File: src/rtl/ones_pattern_gen.sv
// Thermometer pattern generator: latches a count of ones, presents it in parallel
// and streams it out LSB first, followed by a one-cycle done pulse.
module ones_pattern_gen #(
    parameter int W  = 8,
    parameter int CW = 4
) (
    input  logic          clk,
    input  logic          rst,
    input  logic          start,
    input  logic [CW-1:0] count_in,
    output logic [W-1:0]  d_out,
    output logic          bit_out,
    output logic          bit_valid,
    output logic          busy,
    output logic          done,
    output logic          sat,
    output logic [CW-1:0] ones_sent
);

    typedef enum logic [1:0] {
        IDLE,
        SHIFT,
        DONE
    } state_e;

    localparam logic [CW-1:0] WMAX = CW'(W);
    localparam logic [CW-1:0] LAST = CW'(W - 1);

    state_e        state_q;
    logic [CW-1:0] cnt_q;
    logic [CW-1:0] idx_q;
    logic [CW-1:0] ones_q;
    logic [W-1:0]  dout_q;
    logic          bit_q;
    logic          valid_q;
    logic          busy_q;
    logic          done_q;
    logic          sat_q;

    logic          sat_d;
    logic [CW-1:0] cnt_d;
    logic [CW-1:0] idx_d;
    logic [W-1:0]  therm_d;

    always_comb begin
        sat_d   = (count_in > WMAX);
        cnt_d   = sat_d ? WMAX : count_in;
        idx_d   = idx_q + CW'(1);
        therm_d = '0;
        for (int i = 0; i < W; i++) begin
            therm_d[i] = (CW'(i) < cnt_d);
        end
    end

    always_ff @(posedge clk or posedge rst) begin
        if (rst) begin
            state_q <= IDLE;
            cnt_q   <= '0;
            idx_q   <= '0;
            ones_q  <= '0;
            dout_q  <= '0;
            bit_q   <= 1'b0;
            valid_q <= 1'b0;
            busy_q  <= 1'b0;
            done_q  <= 1'b0;
            sat_q   <= 1'b0;
        end else begin
            unique case (state_q)
                IDLE: begin
                    valid_q <= 1'b0;
                    bit_q   <= 1'b0;
                    done_q  <= 1'b0;
                    if (start) begin
                        cnt_q   <= cnt_d;
                        sat_q   <= sat_d;
                        dout_q  <= therm_d;
                        idx_q   <= '0;
                        ones_q  <= '0;
                        // First serial bit is presented on the cycle right after accept
                        bit_q   <= (cnt_d != '0);
                        valid_q <= 1'b1;
                        busy_q  <= 1'b1;
                        state_q <= SHIFT;
                    end
                end
                SHIFT: begin
                    if (bit_q) begin
                        ones_q <= ones_q + CW'(1);
                    end
                    if (idx_q == LAST) begin
                        valid_q <= 1'b0;
                        bit_q   <= 1'b0;
                        done_q  <= 1'b1;
                        state_q <= DONE;
                    end else begin
                        idx_q <= idx_d;
                        bit_q <= (idx_d < cnt_q);
                    end
                end
                DONE: begin
                    done_q  <= 1'b0;
                    busy_q  <= 1'b0;
                    state_q <= IDLE;
                end
                default: begin
                    state_q <= IDLE;
                end
            endcase
        end
    end

    assign d_out     = dout_q;
    assign bit_out   = bit_q;
    assign bit_valid = valid_q;
    assign busy      = busy_q;
    assign done      = done_q;
    assign sat       = sat_q;
    assign ones_sent = ones_q;

endmodule

File: config.mk
export PLATFORM = asap7
export DESIGN_NAME = ones_pattern_gen
export DESIGN_NICKNAME = d
export VERILOG_FILES = /design/src/rtl/ones_pattern_gen.sv
export SDC_FILE = /design/constraint.sdc
export NUM_CORES = 1
export LEC_CHECK = 0
export BUFFER_PORTS_ARGS = -buffer_cell BUFx2_ASAP7_75t_R
export CAP_MARGIN = 15
export CORE_ASPECT_RATIO = 1.2
export CORE_MARGIN = 1
export CORE_UTILIZATION = 40
export CORNER = WC
export CTS_CLUSTER_SIZE = 12
export DETAILED_ROUTE_END_ITERATION = 10
export GPL_TIMING_DRIVEN = 0
export PLACE_DENSITY = 0.7
export SKIP_LAST_GASP = 1
export SLEW_MARGIN = 15
export SYNTH_ARGS = -nofsm -noshare
export SYNTH_HDL_FRONTEND = slang
export SYNTH_SLANG_ARGS = --single-unit
export TNS_END_PERCENT = 10
File: constraint.sdc
# times in ps, capacitances in fF
create_clock -name clk -period 573 [get_ports clk]
set_clock_uncertainty 10 [all_clocks]
set_input_delay 28.65 -clock clk [delete_from_list [all_inputs] [get_ports clk]]
set_output_delay 28.65 -clock clk [all_outputs]
set_load 1 [all_outputs]
==> out/qor.log, run 1 <==
[synthesis] top cell types by occurrence after synthesis 29 x INVx1, 26 x DFFASRHQNx1, 15 x AO21x1
[timing] f_max 2280 MHz
[timing] hold violation total from the final report 0
[synthesis] fraction of synthesis flops using an asynchronous set or reset pin 1.00
[synthesis] dominant cells by area after synthesis DFFASRHQNx1 49%, AO21x1 6.5%, INVx1 6.2%
[clock_tree] H-tree levels 1
[floorplanning] overall die height 9.81 um
[setup_path] Setup Crit Path Kind flop to flop
[setup_path] data arrival time of the critical path 484 ps
[synthesis] number of synthesized register bits 26
[floorplanning] die span in x 8.50 um
[run_status] result of the run completed
[clock_tree] clock transition at the registers of the reported paths 64 ps
[power_and_ir_drop] leakage power figure 238 nW
[finish] count of antenna diodes in the layout 0
[synthesis] share of the synthesized area in the top cell type 0.485
[routing] total number of vias 1441
[placement] last weighted congestion value of the routability-driven placer 0.510
[clock_tree] Root Buffer Master BUFx2
[synthesis] Top FF cell, synth DFFASRHQNx1
[timing] worst max-slew margin expressed relative to the limit 0.705
[placement] placed inst area 24.9 um^2
[grt] global-route wire length before repair 566 um
[clock_tree] worst-skew pair later-pin latency 73 ps
[finish] Filler cells 296
[clock_tree] clock buffer depth 2
[clock_tree] number of buffers created by CTS 3
[finish] fin area 25.5 um^2
[synthesis] post-synthesis area per instance 0.135 um^2
[timing] Tightest Pin Transition 94.3 ps
[min_path] Worst Hold Class input pin to flop
[synthesis] post-synth top area cell DFFASRHQNx1
[floorplanning] Starting Density 0.418
[placement] post-detailed-placement half-perimeter wirelength 262 um
[timing] setup repair after global routing missed its margin no
[timing] Max Transition Viols Final 0
[setup_path] critical path fanouts, max 7
[floorplanning] die area 83.4 um^2
[timing] fin crit period 439 ps
[floorplanning] placeable core area 48.6 um^2
[grt] maximum number of pins on one net before global-route repair 19
[routing] Initial DRT Pass Iterations 2
[placement] Cells after DPL 254
[placement] Buffers on Ports 22
[finish] layout overhead on the synthesized area 25.8%
[grt] vias in the first global route 1339
[synthesis] sequential share of the synthesized area 0.485
[finish] NumNets Final 216
[min_path] Worst Hold Depth 3
[routing] routed length per placed instance 1.29 um
[timing] final critical-path share of the clock period 0.767
[synthesis] number of warnings printed during yosys synthesis 1
[clock_tree] clock tree from TritonCTS built
[flow_run] Max-Cap Viols 0
[grt] overall fraction of global-route tracks in use 0.0531
[floorplanning] number of rows created at floorplan 28
[power_and_ir_drop] highest ir drop seen on vdd 1.66 mV
[routing] Post-route DRC 0
[floorplanning] Top-Level Pins 24
[synthesis] post-synthesis instance area 20.3 um^2
[routing] ratio of routed vias to standard cells 5.48
[setup_path] WP data required 618 ps
[clock_tree] number of sinks driven by the clock tree 26
[routing] count of nets left with antenna violations after detail routing 0
[setup_path] nature of the critical path endpoint flop
[power_and_ir_drop] P per Cell Area 8470 nW/um^2
[synthesis] count of distinct cell types in the synthesized netlist 21
[synthesis] dominant cell by count in the synthesized netlist INVx1
[timing] Post-Route Setup TNS 0 ps
[setup_path] category of the worst setup path launch point flop
[routing] First DRT Iteration DRCs 41
[finish] fraction of final layout cells sized beyond drive strength 1 0.362
[finish] final instance count without filler cells 263
[routing] sum of routed wire length over all layers 338 um
[timing] final setup violation count 0
[setup_path] number of cell instances on the worst register-to-register path 7
[synthesis] cells after synthesis 150
[grt] global route overflow 0
## cell families (layout without fill, tap and decap cells)
family,count (synthesis),after routing,synth area share
buffers and inverters,39,71,0.113
DFF,26,26,0.485
AOI/OAI and AO/OA,37,37,0.186
and+or+nand+nor,45,45,0.197
other,1,26,0.00215
xor gates and xnor gates,2,2,0.0158
## timing repair
item / CTS / global route
hold endpoints to repair: 10 / 1
resized for setup: 0 / 0
setup endpoints to repair: 0 / 0
hold buffers: 5 / 1
setup buffers: 0 / 0
## path summary, 6_finish.rpt
check                         start      endpoint  slack, ps
hold reg to reg                done          done         91
min in group asynchronous       rst  ones_sent[2]         20
setup reg to reg           idx_q[2]      idx_q[1]        134
max in group asynchronous       rst      d_out[6]        498
setup / recovery           idx_q[2]      idx_q[1]        134
hold / removal                start          busy          7
## layout make-up
cell class,count,area [um^2],area share
buffer,10,1.04,0.0405
clock buffer,3,0.219,0.00856
inverter,29,1.28,0.0502
multi-input combinational,84,8.11,0.317
sequential,26,9.86,0.386
tap,56,1.63,0.0639
tie,26,1.14,0.0445
timing repair buffer,29,2.27,0.0890
## critical path, stage by stage, from the launching register on
cell and delay [ps]:
DFFASRHQNx1 138, OR3x1 66, OA211x2 56, BUFx6f 32, OR2x2 37, BUFx6f 28
AO21x1 34, NAND2x1 18
## state kept, by name, indices dropped and copies added (netlist names)
| name | count |
|---|---|
| idx_q | 4 |
| cnt_q | 4 |
| bit_valid | 1 |
| bit_out | 1 |
| sat | 1 |
| state_q | 2 |
| busy | 1 |
| done | 1 |
| d_out | 7 |
| ones_sent | 4 |
## metal layers
layer | vias to the layer above | track usage | wire (um)
M1 | 572 | - | -
M2 | 782 | 0.119 | 127
M3 | 65 | 0.101 | 168
M4 | 22 | 0.0145 | 24
M5 | 0 | 0.0264 | 17
M6 | 0 | 0 | 0
M7 | - | 0 | 0
## power breakdown
part / leakage [nW] / total [mW] / internal [mW] / switching, mW
Clock: 2.83 / 0.0156 / 0.00426 / 0.0114
Combinational: 172 / 0.122 / 0.0691 / 0.0524
Sequential: 63.0 / 0.0790 / 0.0674 / 0.0115
## stage by stage
| step | util | hold slack (ps) | setup slack (ps) | total power, mW |
|---|---|---|---|---|
| after detailed placement | 0.512 | 37.5 | 136 | 0.202 |
| after global routing | 0.526 | 5.65 | 121 | 0.225 |
| after CTS | 0.524 | 0.410 | 134 | 0.217 |
| after global placement | 0.507 | 85.9 | 139 | 0.201 |
| final | 0.526 | 7.43 | 134 | 0.216 |
| after floorplan | - | 45.7 | 151 | 0.179 |
## cells in the final DEF, fill, tap and decap left out, types with 7 or more instances in the layout
cell type,synthesis,layout
NAND2x1,9,9
OR3x1,10,10
TIEHIx1,1,26
OR2x2,9,9
INVx1,29,28
DFFASRHQNx1,26,26
AND3x1,7,7
AO21x1,15,15
OA21x2,11,11
BUFx2,5,36
(Power assumes the default switching activity.)
==> run 2: changes to the inputs <==
--- a/config.mk
+++ b/config.mk
@@ -14,7 +14,7 @@
 export CTS_CLUSTER_SIZE = 12
 export DETAILED_ROUTE_END_ITERATION = 10
 export GPL_TIMING_DRIVEN = 0
-export PLACE_DENSITY = 0.7
+export PLACE_DENSITY = 0.72
 export SKIP_LAST_GASP = 1
 export SLEW_MARGIN = 15
 export SYNTH_ARGS = -nofsm -noshare
==> constraint.sdc (replaced) <==
# times in ps, capacitances in fF
create_clock -name clk -period 355 [get_ports clk]
set_clock_uncertainty 10 [all_clocks]
set_input_delay 17.75 -clock clk [delete_from_list [all_inputs] [get_ports clk]]
set_output_delay 17.75 -clock clk [all_outputs]
set_load 1 [all_outputs]
==> run 2 against run 1 <==
  * The run now ends with setup timing unresolved
  * Sequential power increased by 58%
  * Flip-flop and latch count unchanged
  * Combinational power up 66%
  * Count of clock-buffer cells in the layout unchanged
  * Core utilization rose by 1.2 points
  * Maximum frequency is 13% higher
  * Sequential share of layout area decreased by 0.84 points
  * Cell area rose by 2.2%
  * Clock power up 59%
  * Critical path type unchanged
  * Highest routed layer unchanged
==> out/qor.log, run 2 (synthesis results as in run 1) <==
[run_status] result of the run finished, violations left
[run_status] failing checks setup timing
[finish] final cell utilization of the core 0.538 [+0.0117]
[setup_path] category of the worst setup path launch point flop
[grt] vias in the first global route 1364 [+1.9%]
[grt] maximum number of pins on one net before global-route repair 15 [-4]
[clock_tree] number of buffers created by CTS 3 [unchanged]
[timing] Max Transition Viols Final 0 [unchanged]
[setup_path] Setup Crit Path Kind flop to flop
[power_and_ir_drop] share of power burned in the clock network 0.070 [-0.002]
[floorplanning] die span in x 8.50 um [unchanged]
[setup_path] source of the worst register-to-register timing path idx_q[1]
[setup_path] slack of the worst reg-to-reg path -33 ps [-167 ps]
[setup_path] category of cells accounting for the largest share of critical-path delay flip-flops
[setup_path] Max stage delay on crit path 118 ps [-20 ps]
[floorplanning] placeable core area 48.6 um^2 [unchanged]
[floorplanning] overall die height 9.81 um [unchanged]
[power_and_ir_drop] combinational cell fraction of total power 0.574 [+0.012]
[floorplanning] number of rows created at floorplan 28 [unchanged]
[setup_path] Stages on worst setup path 6 [-1]
[routing] ratio of routed vias to standard cells 5.43 [-0.92%]
[finish] count of antenna diodes in the layout 0 [unchanged]
[setup_path] buffers plus inverters on the worst setup path 2 [unchanged]
[power_and_ir_drop] Cell Int Power 0.228 mW [+62%]
[routing] topmost layer with routed signal wires M5
[finish] NumNets Final 226 [+4.6%]
[grt] global-route wire length before repair 584 um [+3.2%]
[routing] routed wl M3 186 um [+11%]
[timing] fin crit period 388 ps [-51.1 ps]
[power_and_ir_drop] Sw Ratio 0.350 [+0.00191]
[timing] final worst setup slack -33.2 ps [-167 ps]
[floorplanning] die area 83.4 um^2 [unchanged]
[clock_tree] number of sinks driven by the clock tree 26 [unchanged]
[power_and_ir_drop] net switching power 0.123 mW [+64%]
[routing] count of nets left with antenna violations after detail routing 0 [unchanged]
[finish] most frequent standard cell in the layout excluding fill and tap cells BUFx2
[timing] final critical-path share of the clock period 1.09 [+0.327]
[placement] last weighted congestion value of the routability-driven placer 0.508 [-0.37%]
[floorplanning] Starting Density 0.418 [unchanged]
[timing] Tightest Pin Transition 82.5 ps [-11.8 ps]
[flow_run] Max-Cap Viols 0 [unchanged]
[placement] Buffers on Ports 22 [unchanged]
[setup_path] cells along the critical path OR3x1, OA211x2, BUFx6f, BUFx6f, OR3x1, OAI21x1
[timing] hold violation total from the final report 0 [unchanged]
[floorplanning] Top-Level Pins 24 [unchanged]
[routing] Post-route DRC 0 [unchanged]
[routing] routed length on M2 122 um [-3.9%]
[power_and_ir_drop] Seq pwr share 0.356 [-0.009]
[grt] overall fraction of global-route tracks in use 0.0547 [+0.00161]
[finish] layout overhead on the synthesized area 28.6%
[routing] routed length per placed instance 1.30 um [+0.90%]
[clock_tree] H-tree levels 1 [unchanged]
[placement] post-detailed-placement half-perimeter wirelength 272 um [+3.9%]
[clock_tree] clock tree from TritonCTS built
[timing] worst max-slew margin expressed relative to the limit 0.742 [+0.0368]
[setup_path] critical register-to-register path endpoint idx_q[3]
[placement] placed inst area 24.8 um^2 [-0.35%]
[finish] highest-count cells in the layout ignoring fill and taps 47 x BUFx2, 28 x INVx1, 26 x DFFASRHQNx1, 26 x TIEHIx1, 15 x AO21x1
[routing] First DRT Iteration DRCs 61 [+49%]
[grt] global route overflow 0 [unchanged]
[timing] final setup violation count 11 [+11]
[routing] sum of routed wire length over all layers 354 um [+4.7%]
[setup_path] WP data required 397 ps [-221 ps]
[finish] fin area 26.1 um^2 [+2.2%]
[clock_tree] worst-skew pair later-pin latency 71 ps [-2 ps]
[timing] f_max 2580 MHz [+13%]
[timing] setup repair after global routing missed its margin yes
[clock_tree] clock transition at the registers of the reported paths 61 ps [-4 ps]
[finish] flip-flop count of the largest register, all copies and words added 7 [unchanged]
[min_path] Worst Hold Class input pin to asynchronous set/reset pin
[power_and_ir_drop] leakage power figure 244 nW [+2.7%]
[routing] routed wl M4 30 um [+25%]
[clock_tree] clock buffer depth 2 [unchanged]
[clock_tree] Root Buffer Master BUFx2
[setup_path] capturing element of the worst setup path idx_q[3]
[routing] total number of vias 1482 [+2.8%]
[setup_path] crit path max-delay cell type DFFASRHQNx1
[power_and_ir_drop] highest ir drop seen on vdd 2.82 mV [+70%]
[setup_path] start point of the critical path idx_q[1]
[power_and_ir_drop] P per Cell Area 13500 nW/um^2 [+59%]
[setup_path] nature of the critical path endpoint flop
[timing] Post-Route Setup TNS -218 ps [-218 ps]
[setup_path] critical path fanouts, max 4 [-3]
[routing] Initial DRT Pass Iterations 4 [+2]
[setup_path] data arrival time of the critical path 430 ps [-54 ps]
[finish] fraction of final layout cells sized beyond drive strength 1 0.392 [+0.0294]
[setup_path] number of cell instances on the worst register-to-register path 6 [-1]
-- run 2: cell count changes in the layout (fill, tap and decap cells not counted) --
cell,before,now
BUFx12,1,0
BUFx2,36,47
-- run 2: tightest hold or removal path, stage by stage --
cell,delay [ps]
BUFx2,23
BUFx2,26
BUFx2,27
INVx2,11
BUFx6f,31
-- run 2: final cells by class --
type / instances / area (um^2)
fillers: 292 / 22.5
tie cells: 26 / 1.14
multi-input cells: 84 / 8.11
well taps: 56 / 1.63
plain buffers: 6 / 0.510
flip-flops and latches: 26 / 9.86
repair buffers: 43 / 3.37
clock buffers: 3 / 0.219
inverters: 29 / 1.28
-- run 2: how the worst min path moves through the flow --
stage	start	end	slack [ps]	depth (start not counted)
3_3_place_gp	count_in[0]	cnt_q[0]	74	3
3_5_place_dp	rst	busy	36	2
5_1_grt	rst	d_out[0]	5	5
2_1_floorplan	count_in[0]	cnt_q[0]	35	2
6_report	rst	bit_valid	6	5
4_1_cts	rst	bit_valid	4	5
-- run 2: per-layer routing --
metal / up-vias / GRT usage
M1: 592 / -
M2: 785 / 0.114
M5: 0 / 0.0193
M7: - / 0
M4: 17 / 0.0171
M3: 88 / 0.115
M6: 0 / 0
-- run 2: per-stage QoR --
stage               cells  setup slack (ps)  total power [mW]  hold slack (ps)
finish                273             -33.2             0.352             6.02
global route          273             -44.0             0.367             4.71
floorplan             175             -67.1             0.288             34.8
detailed placement    254             -83.8             0.326             35.8
global placement      253             -79.3             0.324             73.6
CTS                   269             -41.6             0.351             3.88
-- run 2: power by group through the flow --
| stage | combinational (mW) | clock [mW] | sequential [mW] |
|---|---|---|---|
| finish | 0.202 | 0.0248 | 0.125 |
| global route | 0.213 | 0.0271 | 0.127 |
| CTS | 0.200 | 0.0255 | 0.126 |
| detailed placement | 0.196 | 0 | 0.130 |
| global placement | 0.194 | 0 | 0.129 |
| floorplan | 0.161 | 0 | 0.127 |
-- run 2: repair_timing --
| action | in CTS | in global routing |
|---|---|---|
| endpoints found under the hold margin | 26 | 0 |
| setup endpoints to repair | 14 | 18 |
| hold buffers | 8 | 0 |
| pin swaps | 5 | 3 |
| setup buffers | 7 | 5 |
| resized for setup | 2 | 0 |
==> run 3: changes to the inputs <==
--- a/config.mk
+++ b/config.mk
@@ -14,7 +14,8 @@
 export CTS_CLUSTER_SIZE = 12
 export DETAILED_ROUTE_END_ITERATION = 10
 export GPL_TIMING_DRIVEN = 0
-export PLACE_DENSITY = 0.72
+export HOLD_SLACK_MARGIN = 12.0
+export PLACE_DENSITY = 0.74
 export SKIP_LAST_GASP = 1
 export SLEW_MARGIN = 15
 export SYNTH_ARGS = -nofsm -noshare
==> run 3 against run 2 <==
  * Register-to-register slack gained 20 ps
  * Final cell count grew 2.6%
  * Worst setup slack gained 20 ps
  * Sequential power is essentially flat
  * Sequential share of layout area shrank 0.84 points
  * Non-clock buffer count grew 6
  * Via count grew 1.6%
  * The flow still finishes with violations (setup timing)
  * Critical path depth shrank 1
  * Count of clock-buffer cells in the layout is the same
  * Cell area grew 2.3%
  * Worst hold slack gained 15 ps
  * Flip-flop and latch count is the same
==> out/qor.log, run 3 (synthesis results as in run 1) <==
[routing] count of nets left with antenna violations after detail routing 0 [unchanged]
[clock_tree] number of sinks driven by the clock tree 26 [unchanged]
[setup_path] source of the worst register-to-register timing path idx_q[1]
[finish] most frequent standard cell in the layout excluding fill and tap cells BUFx2
[grt] global-route track usage on M3 0.116 [+0.000748]
[min_path] Worst Hold Depth 4
[finish] highest-count cells in the layout ignoring fill and taps 50 x BUFx2, 27 x INVx1, 26 x DFFASRHQNx1, 26 x TIEHIx1, 15 x AO21x1
[setup_path] category of the worst setup path launch point flop
[grt] most crowded layer after global routing M3
[grt] global route overflow 0 [unchanged]
[setup_path] critical register-to-register path endpoint idx_q[2]
[placement] placed inst area 24.9 um^2 [+0.24%]
[clock_tree] clock transition at the registers of the reported paths 66 ps [+5 ps]
[min_path] worst hold start count_in[1]
[clock_tree] H-tree levels 1 [unchanged]
[grt] overall fraction of global-route tracks in use 0.0558 [+0.00104]
[setup_path] capturing element of the worst setup path idx_q[2]
[flow_run] Max-Cap Viols 0 [unchanged]
[timing] setup repair after global routing missed its margin yes
[finish] NumNets Final 232 [+2.7%]
[setup_path] number of cell instances on the worst register-to-register path 5 [-1]
[finish] layout overhead on the synthesized area 31.5%
[setup_path] Setup Crit Path Kind flop to flop
[grt] M2 GRT Util 0.116 [+0.00121]
[timing] Tightest Pin Transition 87.1 ps [+4.64 ps]
[setup_path] start point of the critical path idx_q[1]
[finish] final cell utilization of the core 0.550 [+0.0123]
[clock_tree] worst-skew pair later-pin latency 74 ps [+3 ps]
[setup_path] nature of the critical path endpoint flop
[clock_tree] clock buffer depth 2 [unchanged]
[setup_path] data arrival time of the critical path 408 ps [-22 ps]
[routing] total number of vias 1506 [+1.6%]
[placement] Cells after DPL 254 [unchanged]
[setup_path] slack of the worst reg-to-reg path -14 ps [+20 ps]
[power_and_ir_drop] leakage power figure 258 nW [+5.7%]
[routing] First DRT Iteration DRCs 11 [-82%]
[routing] sum of routed wire length over all layers 359 um [+1.4%]
[finish] fraction of final layout cells sized beyond drive strength 1 0.415 [+0.0235]
[routing] routed wl M4 18 um [-40%]
[grt] GRT M4 Usage 0.0119 [-0.00518]
[timing] f_max 2710 MHz [+5.3%]
[grt] global-route wire length before repair 595 um [+1.9%]
[timing] hold violation total from the final report 0 [unchanged]
[timing] fin crit period 369 ps [-19.6 ps]
[placement] Buffers on Ports 22 [unchanged]
[grt] maximum number of pins on one net before global-route repair 18 [+3]
[min_path] Worst Hold Class input pin to flop
[setup_path] critical path fanouts, max 4 [unchanged]
[power_and_ir_drop] highest ir drop seen on vdd 2.81 mV [-0.46%]
[routing] routed length on M2 132 um [+8.2%]
[clock_tree] clock tree from TritonCTS built
[routing] routed wl M3 190 um [+2.2%]
[run_status] result of the run finished, violations left
[timing] final worst setup slack -13.6 ps [+19.6 ps]
[floorplanning] placeable core area 48.6 um^2 [unchanged]
[placement] dpl ws -80.4 ps [+3.45 ps]
[routing] routed length per placed instance 1.28 um [-1.1%]
[timing] final critical-path share of the clock period 1.04 [-0.0552]
[floorplanning] Starting Density 0.418 [unchanged]
[routing] ratio of routed vias to standard cells 5.38 [-0.92%]
[clock_tree] number of buffers created by CTS 3 [unchanged]
[floorplanning] overall die height 9.81 um [unchanged]
[timing] worst max-slew margin expressed relative to the limit 0.728 [-0.0145]
[timing] final setup violation count 11 [unchanged]
[setup_path] WP data required 394 ps [-3 ps]
[clock_tree] Root Buffer Master BUFx2
[routing] Initial DRT Pass Iterations 2 [-2]
[floorplanning] number of rows created at floorplan 28 [unchanged]
[floorplanning] die span in x 8.50 um [unchanged]
[timing] Max Transition Viols Final 0 [unchanged]
[run_status] failing checks setup timing
[finish] flip-flop count of the largest register, all copies and words added 7 [unchanged]
[floorplanning] die area 83.4 um^2 [unchanged]
[grt] vias in the first global route 1416 [+3.8%]
[finish] fin area 26.7 um^2 [+2.3%]
[finish] count of antenna diodes in the layout 0 [unchanged]
[finish] final instance count without filler cells 280 [+2.6%]
[routing] Post-route DRC 0 [unchanged]
[power_and_ir_drop] P per Cell Area 13200 nW/um^2 [-2.0%]
[floorplanning] Top-Level Pins 24 [unchanged]
[placement] last weighted congestion value of the routability-driven placer 0.507 [-0.24%]
[placement] post-detailed-placement half-perimeter wirelength 263 um [-3.5%]
run 3: cell types whose count changed in the layout (fill, tap and decap cells not counted), sizes merged:
cell / before / now
BUF: 52 / 58
INV: 29 / 30
run 3: per-layer routing:
layer  vias to the layer above  share of wire
M7                           -              0
M6                           0              0
M5                           0          0.050
M4                          21          0.050
M3                          56           0.53
M2                         824           0.37
M1                         605              -
run 3: layout make-up:
class | count | area [um^2]
Clock buffer | 3 | 0.219
Clock inverter | 1 | 0.0729
Fill cell | 291 | 21.9
Inverter | 29 | 1.30
Tap cell | 56 | 1.63
Timing Repair Buffer | 49 | 3.79
Sequential cell | 26 | 9.86
Tie cell | 26 | 1.14
Buffer | 6 | 0.598
Multi-Input combinational cell | 84 | 8.11
run 3: where the power goes:
part / internal (mW) / switching [mW]
Clock: 0.00790 / 0.0195
Sequential: 0.109 / 0.0160
Combinational: 0.111 / 0.0887
run 3: critical path, cell delays in order (launching register included):
cell,delay [ps]
DFFASRHQNx1,112
OR3x1,62
OA211x2,61
OR2x2,47
NAND2x1,19
OA21x2,32
run 3: what timing repair did:
| action | 4_1_cts | 5_1_grt |
|---|---|---|
| endpoints found under the hold margin | 38 | 0 |
| setup buffers | 8 | 4 |
| pin swaps | 6 | 5 |
| endpoints found under the setup margin | 12 | 22 |
| gates cloned | 0 | 1 |
| resized for setup | 3 | 6 |
| hold buffers | 13 | 0 |
run 3: worst min path at each step:
stage,end,slack [ps]
final,d_out[5],21
after global routing,busy,15
after CTS,d_out[5],18
after detailed placement,ones_sent[0],28
after global placement,cnt_q[0],73
after floorplan,cnt_q[0],35
run 3: metrics by stage:
stage / hold slack [ps] / power (mW) / TNS (ps)
after floorplan: 34.8 / 0.288 / -245
after global placement: 73.4 / 0.324 / -353
after detailed placement: 28.3 / 0.326 / -376
after CTS: 17.7 / 0.352 / -260
after global routing: 14.5 / 0.369 / -194
final: 20.5 / 0.353 / -99.3
